==> config.mk <==
export PLATFORM = ihp-sg13g2
export DESIGN_NAME = solo_squash_io_ctrl_flat
export DESIGN_NICKNAME = d
export VERILOG_FILES = /design/src/rtl/solo_squash_io_ctrl_if.sv /design/src/rtl/solo_squash_io_ctrl.sv /design/src/flat_wrapper.sv
export SDC_FILE = /design/constraint.sdc
export NUM_CORES = 1
export LEC_CHECK = 0
export BUFFER_PORTS_ARGS = -buffer_cell sg13g2_buf_4
export CAP_MARGIN = 10
export CORE_AREA = 18 18 160 163
export DETAILED_ROUTE_END_ITERATION = 8
export DIE_AREA = 0 0 178 181
export PLACE_DENSITY = 0.74
export SYNTH_ARGS = -nofsm -noshare
export SYNTH_HDL_FRONTEND = slang
export SYNTH_SLANG_ARGS = --single-unit
export TNS_END_PERCENT = 5
==> constraint.sdc <==
create_clock -name clk -period 1.4 [get_ports clk]
set_clock_uncertainty 0.05 [all_clocks]
set_input_delay 0.07 -clock clk [delete_from_list [all_inputs] [get_ports clk]]
set_output_delay 0.07 -clock clk [all_outputs]
set_load 0.02 [all_outputs]
==> src/rtl/solo_squash_io_ctrl_if.sv <==
// Pad-side signal bundle of the solo squash I/O controller.
// The master modport is the board/pad side; the slave modport is the controller.
interface solo_squash_io_ctrl_if;
  localparam int unsigned NBTN = 4;
  localparam int unsigned NOEB = 6;

  logic            ext_reset_n;
  logic [NBTN-1:0] buttons_n_in;
  logic            game_reset;
  logic [NBTN-1:0] buttons_n_out;
  logic [NBTN-1:0] press;
  logic [NOEB-1:0] oeb;
  logic            running;

  modport master (
    output ext_reset_n, buttons_n_in,
    input  game_reset, buttons_n_out, press, oeb, running
  );

  modport slave (
    input  ext_reset_n, buttons_n_in,
    output game_reset, buttons_n_out, press, oeb, running
  );
endinterface

==> src/rtl/solo_squash_io_ctrl.sv <==
// Solo squash I/O controller: external reset release sequencing, output-enable
// gating, and per-button synchronise/debounce with press-pulse generation.
module solo_squash_io_ctrl #(
  parameter int unsigned RESET_HOLD      = 16,
  parameter int unsigned DEBOUNCE_CYCLES = 250000
) (
  input  logic                 clk,
  input  logic                 reset,
  solo_squash_io_ctrl_if.slave io
);
  localparam int unsigned NBTN = 4;
  localparam int unsigned NOEB = 6;
  localparam int unsigned HW   = (RESET_HOLD > 1) ? $clog2(RESET_HOLD) : 1;
  localparam int unsigned DW   = (DEBOUNCE_CYCLES > 1) ? $clog2(DEBOUNCE_CYCLES) : 1;
  localparam logic [HW-1:0] HOLD_LAST = HW'(RESET_HOLD - 1);
  localparam logic [DW-1:0] DB_LAST   = DW'(DEBOUNCE_CYCLES - 1);

  typedef enum logic {ST_ASSERT = 1'b0, ST_RUN = 1'b1} state_e;

  state_e          state_q, state_d;
  logic [HW-1:0]   hcnt_q, hcnt_d;
  logic            ext_s1_q, ext_s1_d;
  logic            ext_sync_q, ext_sync_d;
  logic [NBTN-1:0] btn_s1_q, btn_s1_d;
  logic [NBTN-1:0] btn_sync_q, btn_sync_d;
  logic [NBTN-1:0] stable_q, stable_d;
  logic [DW-1:0]   dcnt_q [NBTN];
  logic [DW-1:0]   dcnt_d [NBTN];
  logic [NBTN-1:0] press_q, press_d;
  logic            game_reset_q, game_reset_d;
  logic [NOEB-1:0] oeb_q, oeb_d;
  logic            running_q, running_d;
  logic            run_d;

  // Synchronisers and the reset-release FSM
  always_comb begin
    ext_s1_d   = io.ext_reset_n;
    ext_sync_d = ext_s1_q;
    btn_s1_d   = io.buttons_n_in;
    btn_sync_d = btn_s1_q;
    state_d    = state_q;
    hcnt_d     = hcnt_q;
    case (state_q)
      ST_ASSERT: begin
        if (!ext_sync_q) begin
          hcnt_d = '0;
        end else if (hcnt_q == HOLD_LAST) begin
          state_d = ST_RUN;
          hcnt_d  = '0;
        end else begin
          hcnt_d = hcnt_q + HW'(1);
        end
      end
      ST_RUN: begin
        if (!ext_sync_q) begin
          state_d = ST_ASSERT;
          hcnt_d  = '0;
        end
      end
    endcase
  end

  // Debounce: a change is accepted only after DEBOUNCE_CYCLES consecutive differing samples
  always_comb begin
    stable_d = stable_q;
    for (int i = 0; i < NBTN; i++) begin
      dcnt_d[i] = '0;
      if (btn_sync_q[i] != stable_q[i]) begin
        if (dcnt_q[i] == DB_LAST) begin
          stable_d[i] = btn_sync_q[i];
        end else begin
          dcnt_d[i] = dcnt_q[i] + DW'(1);
        end
      end
    end
  end

  // Outputs registered from next state so they line up with the state flop
  always_comb begin
    run_d        = (state_d == ST_RUN);
    game_reset_d = !run_d;
    running_d    = run_d;
    oeb_d        = run_d ? {NOEB{1'b0}} : {NOEB{1'b1}};
    press_d      = stable_q & ~stable_d & {NBTN{run_d}};
  end

  always_ff @(posedge clk) begin
    if (reset) begin
      state_q      <= ST_ASSERT;
      hcnt_q       <= '0;
      ext_s1_q     <= 1'b0;
      ext_sync_q   <= 1'b0;
      btn_s1_q     <= {NBTN{1'b1}};
      btn_sync_q   <= {NBTN{1'b1}};
      stable_q     <= {NBTN{1'b1}};
      for (int i = 0; i < NBTN; i++) dcnt_q[i] <= '0;
      press_q      <= '0;
      game_reset_q <= 1'b1;
      oeb_q        <= {NOEB{1'b1}};
      running_q    <= 1'b0;
    end else begin
      state_q      <= state_d;
      hcnt_q       <= hcnt_d;
      ext_s1_q     <= ext_s1_d;
      ext_sync_q   <= ext_sync_d;
      btn_s1_q     <= btn_s1_d;
      btn_sync_q   <= btn_sync_d;
      stable_q     <= stable_d;
      for (int i = 0; i < NBTN; i++) dcnt_q[i] <= dcnt_d[i];
      press_q      <= press_d;
      game_reset_q <= game_reset_d;
      oeb_q        <= oeb_d;
      running_q    <= running_d;
    end
  end

  assign io.game_reset    = game_reset_q;
  assign io.buttons_n_out = stable_q;
  assign io.press         = press_q;
  assign io.oeb           = oeb_q;
  assign io.running       = running_q;
endmodule
==> src/flat_wrapper.sv <==
// flat-port wrapper written by rule: the top's interface ports become plain ports
module solo_squash_io_ctrl_flat 
#(
  parameter int unsigned RESET_HOLD      = 16,
  parameter int unsigned DEBOUNCE_CYCLES = 250000
)
  (clk, reset, io_ext_reset_n, io_buttons_n_in, io_game_reset, io_buttons_n_out, io_press, io_oeb, io_running);
  solo_squash_io_ctrl_if io_i ();
  input  logic clk;
  input  logic reset;
  input wire logic [$bits(io_i.ext_reset_n)-1:0] io_ext_reset_n;
  input wire logic [$bits(io_i.buttons_n_in)-1:0] io_buttons_n_in;
  output wire logic [$bits(io_i.game_reset)-1:0] io_game_reset;
  output wire logic [$bits(io_i.buttons_n_out)-1:0] io_buttons_n_out;
  output wire logic [$bits(io_i.press)-1:0] io_press;
  output wire logic [$bits(io_i.oeb)-1:0] io_oeb;
  output wire logic [$bits(io_i.running)-1:0] io_running;
  assign io_i.ext_reset_n = io_ext_reset_n;
  assign io_i.buttons_n_in = io_buttons_n_in;
  assign io_game_reset = io_i.game_reset;
  assign io_buttons_n_out = io_i.buttons_n_out;
  assign io_press = io_i.press;
  assign io_oeb = io_i.oeb;
  assign io_running = io_i.running;
  solo_squash_io_ctrl #(.RESET_HOLD(RESET_HOLD), .DEBOUNCE_CYCLES(DEBOUNCE_CYCLES)) u_core (.clk(clk), .reset(reset), .io(io_i));
endmodule
==> results of run 1 <==
## logic make-up after synthesis
kind of cell              after synthesis  share of synthesized area, %
other                                   1                        0.0815
xor gates and xnor gates               66                          10.8
and+or+nand+nor                       244                          27.1
buffers and inverters                  72                          7.05
AOI/OAI and AO/OA                       5                         0.510
muxes                                   8                          1.65
DFF                                    96                          52.8
## cells in the mapped netlist, types with 2 or more instances
library cell	count
dfrbpq_1	96
nor3_1	67
xnor2_1	45
nor2_1	31
inv_1	27
nor4_1	27
nand3_1	24
buf_1	21
nand4_1	21
xor2_1	21
or2_1	20
nand2_1	14
buf_2	12
and4_1	11
nor4_2	8
buf_4	7
mux2_1	7
nand2b_1	6
buf_8	5
a21oi_1	4
and2_1	4
and3_1	4
nor2b_1	4
or4_1	2
## worst max-delay path: cells and delay by family (launching register included)
| family | cells | cell delay (ps) |
|---|---|---|
| simple gates | 4 | 680 |
| flops | 1 | 220 |
| buf+inv | 1 | 220 |
## layout by cell type, fill, tap and decap left out, types with 20 or more instances in the layout
| cell | n |
|---|---|
| buf_1 | 32 |
| buf_4 | 22 |
| inv_1 | 27 |
| nor3_1 | 67 |
| xor2_1 | 21 |
| nor4_1 | 27 |
| nor2_1 | 31 |
| or2_1 | 20 |
| nand4_1 | 21 |
| nand3_1 | 24 |
| xnor2_1 | 45 |
| dfrbpq_1 | 96 |
| tiehi | 96 |
## per-stage QoR
| step | power, mW | instances |
|---|---|---|
| 2_1_floorplan | 3.78 | 587 |
| 3_3_place_gp | 3.80 | 600 |
| 3_5_place_dp | 3.80 | 600 |
| 4_1_cts | 6.30 | 622 |
| 5_1_grt | 6.41 | 622 |
| 6_report | 6.26 | 622 |
## registers in the layout, indices dropped and copies added (netlist names)
name	cells
u_core.ext_sync_q	1
u_core.hcnt_q	4
u_core.io.oeb	1
u_core.io.press	4
u_core.btn_sync_q	4
u_core.io.buttons_n_out	4
u_core.state_q	1
u_core.dcnt_q	72
u_core.ext_s1_q	1
u_core.btn_s1_q	4
## path summary, 6_finish.rpt
path | startpoint | endpoint | slack, ps | cells after the start
max | u_core.dcnt_q[0][14] | u_core.dcnt_q[0][17] | 110 | 5
min | reset | u_core.hcnt_q[1] | 30 | 3
max reg2reg | u_core.dcnt_q[0][14] | u_core.dcnt_q[0][17] | 110 | 5
min reg2reg | u_core.ext_s1_q | u_core.ext_sync_q | 220 | 1
## what timing repair did
item                                   4_1_cts  5_1_grt
setup buffers                                0        0
endpoints found under the hold margin        5        0
setup endpoints to repair                    0        5
gates resized for setup                      0        3
hold buffers                                 5        0
## layout make-up
class                           instances  area (um^2)  share of cell area [%]
Clock buffer                           17          749                    7.12
Inverter                               27          147                    1.40
Multi-Input combinational cell        323         3560                    33.8
Sequential cell                        96         4700                    44.7
Tie cell                               96          697                    6.62
Timing Repair Buffer                   63          670                    6.36
## power groups by stage
stage               Sequential [mW]  Clock [mW]  Combinational [mW]
finish                         3.70        2.48              0.0824
global route                   3.70        2.62              0.0948
CTS                            3.70        2.53              0.0780
detailed placement             3.73           0              0.0692
global placement               3.73           0              0.0678
floorplan                      3.73           0              0.0578
## routing by layer
layer | track usage (%) | vias to the layer above | wire length (um)
Metal5 | 0 | - | 0
Metal4 | 0.110 | 0 | 348
Metal3 | 7.85 | 67 | 4950
Metal2 | 15.5 | 1577 | 7450
Metal1 | - | 1927 | -
==> results.json, run 1 <==
{
  "syn_area_per_cell_um2": 18.1,
  "worstPathRequired_ps": 1520,
  "critPathCaptureType": "register",
  "grt_pass1_vias": 3689,
  "drc": 0,
  "grt_overflow_total": 0,
  "portBuffers": 22,
  "cp_slowest_cell": "nor4_2",
  "viasPerCell": 5.74,
  "violations": "max-fanout violations",
  "drv_slew": 0,
  "yosysWarningCount": 1,
  "synthCells": 492,
  "numCtsBuffers": 17,
  "route.vias.total": 3571,
  "crit_fanout": 6,
  "diodes": 0,
  "drt_iter0_drc": 161,
  "grt_use_total_pct": 5.67,
  "drive_above_1_share_pct": 8.52,
  "worst-setup-path-type": "register to register",
  "power.leakage_nw": 668,
  "gp_congestion": 0.479,
  "critPathLaunchType": "register",
  "die_width_um": 178,
  "hp-class": "primary input to register",
  "clockRootBuffer": "buf_8",
  "p_switching_uw": 833,
  "holdWs_ps": 26.3,
  "wire_per_inst_um": 20.5,
  "clock.fmax_mhz": 777,
  "synth_top_area_share_pct": 52.8,
  "synth_area_leaders": "dfrbpq_1 (53%), xnor2_1 (7.3%), nor3_1 (6.8%)",
  "crit_top_cell": "nor4_2",
  "clock_latency_ps": 290,
  "drv_fanout": 1,
  "syn-cell-area_mm2": 0.00890,
  "initial_core_util_pct": 43.8,
  "max_cap_viol_count": 0,
  "die_y_um": 181,
  "synthToLayoutAreaGrowth_pct": 18.3,
  "max-slew-margin-rel_pct": 87.3,
  "num_tap_cells": 0,
  "path_cells": "and3_1 > nand3_1 > nor4_2 > buf_1 > nor4_2",
  "nets": 631,
  "fill_cells": 1103,
  "post-place-ws_ps": 131,
  "pwr-share-seq_pct": 59.0,
  "period_share_pct": 91.9,
  "setup_viol": 0,
  "p_clk_share_pct": 39.6,
  "synth-main-ff-cell": "dfrbpq_1",
  "switching_share_pct": 13.3,
  "rsz0062_at_grt": "no",
  "ys_seq_elements": 96,
  "finalInstanceArea_mm2": 0.0105,
  "drtAntennaViolNets": 0,
  "num_rows": 38,
  "grt_pass1_wl_mm": 21.6,
  "power.density_mw_per_mm2": 595,
  "yosysSeqAreaShare_pct": 52.8,
  "slowest_delay_ps": 300,
  "status": "finished, violations left",
  "ir_drop_v": 0.00583,
  "fin_ws_ps": 114,
  "fin_tns_setup_ps": 0,
  "ys_types": 28,
  "synth_top_area_cell": "dfrbpq_1",
  "worst_slew_pin_slew_ps": 319,
  "core_mm2": 0.0203,
  "post_dp_cell_area_mm2": 0.00969,
  "routed_wl_mm": 12.7,
  "cts_buffer_depth": 2,
  "utilization_pct": 51.8,
  "antenna_found_initial": 0,
  "period_needed_ps": 1290,
  "grt_max_degree": 17,
  "dr.pass1.iters": 4,
  "clk_pin_slew_ps": 30,
  "final-hold-violation-count": 0,
  "cts_num_sinks": 96,
  "tritoncts": "done",
  "die-area_mm2": 0.0322,
  "comb_power_share_pct": 1.3,
  "cp_data_arrival_time_ps": 1400,
  "hpwl_mm": 9.41,
  "h-tree-depth": 4,
  "ios": 23,
  "p_int_mw": 5.43
}
No activity file was read; power rests on OpenSTA's default activity.
==> run 2: changes to the inputs <==
--- a/config.mk
+++ b/config.mk
@@ -7,10 +7,10 @@
 export LEC_CHECK = 0
 export BUFFER_PORTS_ARGS = -buffer_cell sg13g2_buf_4
 export CAP_MARGIN = 10
-export CORE_AREA = 18 18 160 163
+export CORE_AREA = 18 18 140 143
 export DETAILED_ROUTE_END_ITERATION = 8
-export DIE_AREA = 0 0 178 181
-export PLACE_DENSITY = 0.74
+export DIE_AREA = 0 0 158 161
+export PLACE_DENSITY = 0.92
 export SYNTH_ARGS = -nofsm -noshare
 export SYNTH_HDL_FRONTEND = slang
 export SYNTH_SLANG_ARGS = --single-unit
==> run 2 against run 1 <==
Against the previous run: the run still ends with max-fanout violations unresolved; critical path depth stayed put; clock power is 40% lower; utilization is 18 points higher; total power is 16% lower; non-clock buffer count is 2 higher; sequential power hardly changed; combinational power is 4.7% higher; clock-buffer cell count stayed put; largest cell class unchanged.
==> results.json, run 2 (synthesized netlist as in run 1, its figures left out) <==
{
  "core_mm2": 0.0147,
  "cts_num_sinks": 96,
  "r2r_start": "u_core.dcnt_q[0][36]",
  "crit_fanout": 8,
  "worst-setup-path-type": "register to register",
  "grt_pass1_wl_mm": 21.5,
  "setup_viol": 0,
  "final_cell_count_no_fill": 624,
  "die_y_um": 161,
  "period_share_pct": 94.6,
  "worst_slew_pin_slew_ps": 281,
  "post_dp_cell_area_mm2": 0.00969,
  "clockRootBuffer": "buf_4",
  "min_delay_path_depth": 1,
  "ios": 23,
  "h-tree-depth": 4,
  "final-hold-violation-count": 0,
  "ir_drop_v": 0.00456,
  "grt_max_degree": 17,
  "drt_iter0_drc": 376,
  "drive_above_1_share_pct": 8.33,
  "synthToLayoutAreaGrowth_pct": 14.7,
  "slowest_delay_ps": 260,
  "min_to": "u_core.ext_sync_q",
  "holdWs_ps": 218,
  "multi_input_area_mm2": 0.00359,
  "dr.pass1.iters": 4,
  "status": "finished, violations left",
  "violations": "max-fanout violations",
  "gp_congestion": 0.464,
  "fill_cells": 653,
  "critPathLaunchType": "register",
  "power.leakage_nw": 332,
  "numCtsBuffers": 17,
  "portBuffers": 22,
  "drv_fanout": 1,
  "path_cells": "nand4_1 > buf_1 > nor4_2 > buf_1 > nor3_1",
  "diodes": 0,
  "dp.cells": 600,
  "wire_per_inst_um": 20.1,
  "period_needed_ps": 1320,
  "clock.fmax_mhz": 755,
  "finalInstanceArea_mm2": 0.0102,
  "initial_core_util_pct": 60.6,
  "hp-class": "register to register",
  "utilization_pct": 69.5,
  "rsz0062_at_grt": "yes",
  "register_area_mm2": 0.00470,
  "largest_reg_flops": 72,
  "worstPathRequired_ps": 1570,
  "drc": 0,
  "drtAntennaViolNets": 0,
  "max_cap_viol_count": 0,
  "grt_overflow_total": 0,
  "routed_wl_mm": 12.5,
  "cp_slowest_cell": "nor4_2",
  "crit_top_cell": "buf_1",
  "grt_use_total_pct": 7.19,
  "nets": 633,
  "grt_pass1_vias": 3653,
  "route.vias.total": 3629,
  "total_power_mw": 5.26,
  "reg2reg_to": "u_core.dcnt_q[0][44]",
  "max-slew-margin-rel_pct": 88.8,
  "viasPerCell": 5.82,
  "num_tap_cells": 0,
  "reg2reg_setup_slack_ps": 80,
  "die-area_mm2": 0.0254,
  "rr_worst_depth": 5,
  "hpwl_mm": 9.31,
  "power.density_mw_per_mm2": 515,
  "num_rows": 32,
  "top_register": "u_core.dcnt_q",
  "tritoncts": "done",
  "drv_slew": 0,
  "cts_buffer_depth": 2,
  "hold_start": "u_core.ext_s1_q",
  "clk_pin_slew_ps": 40,
  "die_width_um": 158,
  "clock_latency_ps": 340,
  "antenna_found_initial": 0,
  "critPathCaptureType": "register",
  "cp_data_arrival_time_ps": 1490,
  "mostFrequentLayoutCells": "dfrbpq_1 (96), tiehi (96), nor3_1 (67)"
}
[run 2: repair_timing]
| item | 4_1_cts | 5_1_grt |
|---|---|---|
| resized for setup | 0 | 2 |
| setup endpoints to repair | 0 | 5 |
| setup buffers | 0 | 1 |
| hold buffers | 6 | 0 |
| hold endpoints to repair | 9 | 0 |
[run 2: final cells by class]
type                            instances  area share (%)
Sequential cell                        96            46.1
Multi-Input combinational cell        323            35.1
Tie cell                               96            6.82
Timing Repair Buffer                   65            6.73
Clock buffer                           17            3.84
Inverter                               27            1.44
[run 2: metal layers]
layer	vias to the layer above	part of all wire [%]	track usage, %	wire length (um)
Metal5	-	0	0	0
Metal4	0	4.6	0.0699	576
Metal3	110	39	9.92	4930
Metal2	1587	56	19.8	7020
Metal1	1932	-	-	-
[run 2: how the worst max path moves through the flow]
stage,start,end,slack [ps],cells after the start
after floorplan,u_core.dcnt_q[0][45],u_core.dcnt_q[0][52],220,4
after global placement,u_core.dcnt_q[0][36],u_core.dcnt_q[0][46],120,6
after detailed placement,u_core.dcnt_q[0][36],u_core.dcnt_q[0][46],100,6
after CTS,u_core.dcnt_q[0][36],u_core.dcnt_q[0][46],70,6
after global routing,u_core.dcnt_q[0][36],u_core.dcnt_q[0][44],-30,5
final,u_core.dcnt_q[0][36],u_core.dcnt_q[0][44],80,5
[run 2: power by group]
group	internal, mW	switching [mW]
logic	0.0326	0.0536
registers	3.68	0.00714
clock network	0.862	0.618
total	4.58	0.679
[run 2: worst max-delay path, delay by kind of cell (launching register included)]
kind | cells | cell delay (ps)
simple gates | 3 | 540
flops | 1 | 250
buf+inv | 2 | 350
[run 2: through the flow]
stage	setup slack, ps	setup TNS (ps)
floorplan	218	0
global placement	122	0
detailed placement	99.0	0
CTS	70.6	0
global route	-32.6	-207
finish	76.0	0
==> run 3: changes to the inputs <==
--- a/config.mk
+++ b/config.mk
@@ -7,10 +7,12 @@
 export LEC_CHECK = 0
 export BUFFER_PORTS_ARGS = -buffer_cell sg13g2_buf_4
 export CAP_MARGIN = 10
-export CORE_AREA = 18 18 140 143
+export CELL_PAD_IN_SITES_DETAIL_PLACEMENT = 0
+export CELL_PAD_IN_SITES_GLOBAL_PLACEMENT = 1
+export CORE_AREA = 18 18 153 156
 export DETAILED_ROUTE_END_ITERATION = 8
-export DIE_AREA = 0 0 158 161
-export PLACE_DENSITY = 0.92
+export DIE_AREA = 0 0 171 174
+export PLACE_DENSITY = 0.91
 export SYNTH_ARGS = -nofsm -noshare
 export SYNTH_HDL_FRONTEND = slang
 export SYNTH_SLANG_ARGS = --single-unit
==> run 3 against run 2 <==
Against the previous run: the flow still finishes with violations (max-fanout violations); largest cell class unchanged; fmax up 3.2%; final area down 0.18%; highest routed layer unchanged; register-to-register slack better by 40 ps; utilization down 14 points; worst hold slack worse by 2.2 ps.
==> results.json, run 3 (synthesized netlist as in run 1, its figures left out) <==
{
  "r2r_start": "u_core.dcnt_q[0][0]",
  "numCtsBuffers": 17,
  "final-hold-violation-count": 0,
  "p_clk_share_pct": 28.4,
  "path_buf_inv": 1,
  "crit_end": "u_core.dcnt_q[0][17]",
  "grt_max_degree": 17,
  "synthToLayoutAreaGrowth_pct": 14.5,
  "max_cap_viol_count": 0,
  "wire_per_inst_um": 19.8,
  "routed_wl_mm": 12.3,
  "clk_pin_slew_ps": 40,
  "path_cells": "nand4_1 > nor4_2 > buf_1 > nor2_1 > nor4_2",
  "cp-startpoint": "u_core.dcnt_q[0][0]",
  "largest_reg_flops": 72,
  "tritoncts": "done",
  "cp_data_arrival_time_ps": 1430,
  "switching_share_pct": 13.1,
  "p_int_mw": 4.58,
  "dr.pass1.iters": 4,
  "critPathCaptureType": "register",
  "dp.cells": 600,
  "post_dp_cell_area_mm2": 0.00969,
  "reg2reg_setup_slack_ps": 120,
  "antenna_found_initial": 0,
  "top_register": "u_core.dcnt_q",
  "drive_above_1_share_pct": 8.19,
  "worst-setup-path-type": "register to register",
  "period_needed_ps": 1280,
  "mostFrequentLayoutCells": "dfrbpq_1 (96), tiehi (96), nor3_1 (67)",
  "diodes": 0,
  "hpwl_mm": 9.10,
  "die-area_mm2": 0.0298,
  "initial_core_util_pct": 48.7,
  "nets": 632,
  "num_rows": 36,
  "drc": 0,
  "holdWs_ps": 216,
  "slowest_delay_ps": 270,
  "clock_latency_ps": 330,
  "power.leakage_nw": 544,
  "setup_viol": 0,
  "grt_pass1_vias": 3689,
  "path_delay_family": "simple AND/OR/NAND/NOR gates",
  "drtAntennaViolNets": 0,
  "cts_setup_buffers": 0,
  "hp-class": "register to register",
  "num_tap_cells": 0,
  "grt_overflow_total": 0,
  "cts_buffer_depth": 2,
  "p_switching_uw": 692,
  "path_depth": 5,
  "worstPathRequired_ps": 1540,
  "drt_iter0_drc": 222,
  "ir_drop_v": 0.00482,
  "route.vias.total": 3515,
  "cp_slowest_cell": "nand4_1",
  "worst_slew_pin_slew_ps": 305,
  "status": "finished, violations left",
  "die_width_um": 171,
  "drv_slew": 0,
  "drv_fanout": 1,
  "pwr-share-seq_pct": 70.0,
  "grt_use_total_pct": 6.07,
  "crit_top_cell": "nor4_2",
  "violations": "max-fanout violations",
  "rsz0062_at_grt": "no",
  "die_y_um": 174,
  "fin_tns_setup_ps": 0,
  "gp_congestion": 0.479,
  "comb_power_share_pct": 1.6,
  "critPathLaunchType": "register",
  "viasPerCell": 5.64,
  "max-slew-margin-rel_pct": 87.8,
  "reg2reg_to": "u_core.dcnt_q[0][17]",
  "ios": 23,
  "portBuffers": 22,
  "h-tree-depth": 4,
  "crit_fanout": 6,
  "power.density_mw_per_mm2": 517,
  "cts_num_sinks": 96,
  "clockRootBuffer": "buf_4",
  "core_mm2": 0.0183,
  "final_cell_count_no_fill": 623,
  "rr_worst_depth": 5,
  "finalInstanceArea_mm2": 0.0102,
  "grt_pass1_wl_mm": 21.6,
  "period_share_pct": 91.7,
  "clock.fmax_mhz": 779
}
run 3: timing repair:
action,CTS,global route
endpoints found under the setup margin,0,6
hold buffers,6,0
endpoints found under the hold margin,12,0
resized for setup,0,1
run 3: worst min-delay path by stage:
stage / from / endpoint / slack [ps] / cells past startpoint
finish: u_core.ext_s1_q / u_core.ext_sync_q / 220 / 1
global route: io_ext_reset_n / u_core.ext_s1_q / 200 / 3
CTS: io_ext_reset_n / u_core.ext_s1_q / 200 / 3
detailed placement: io_ext_reset_n / u_core.ext_s1_q / 180 / 2
global placement: io_ext_reset_n / u_core.ext_s1_q / 180 / 2
floorplan: io_ext_reset_n / u_core.ext_s1_q / 110 / 1
run 3: cell type report:
cell class,count,area (um^2)
tie,96,697
clock buffer,17,392
timing repair buffer,64,680
multi-input combinational,323,3570
fill,1008,8100
sequential,96,4700
inverter,27,147
run 3: routing by layer:
layer | vias to the layer above | share of wire, % | routed length (um) | GRT usage, %
Metal5 | - | 0 | 0 | 0
Metal4 | 0 | 1.3 | 163 | 0
Metal3 | 41 | 42 | 5180 | 9.03
Metal2 | 1552 | 57 | 7010 | 15.9
Metal1 | 1922 | - | - | -
run 3: metrics by stage:
stage | setup slack (ps) | utilization, % | total power, mW
after floorplan | 218 | - | 3.78
after global placement | 164 | 53.0 | 3.80
after detailed placement | 115 | 53.0 | 3.80
after CTS | 105 | 55.7 | 5.30
after global routing | 8.05 | 55.7 | 5.43
final | 117 | 55.7 | 5.27
run 3: power by group through the flow:
stage,registers (mW),clock network (mW),logic [mW]
floorplan,3.73,0,0.0578
global placement,3.73,0,0.0687
finish,3.69,1.49,0.0844
detailed placement,3.73,0,0.0698
global route,3.69,1.64,0.0980
CTS,3.69,1.54,0.0805
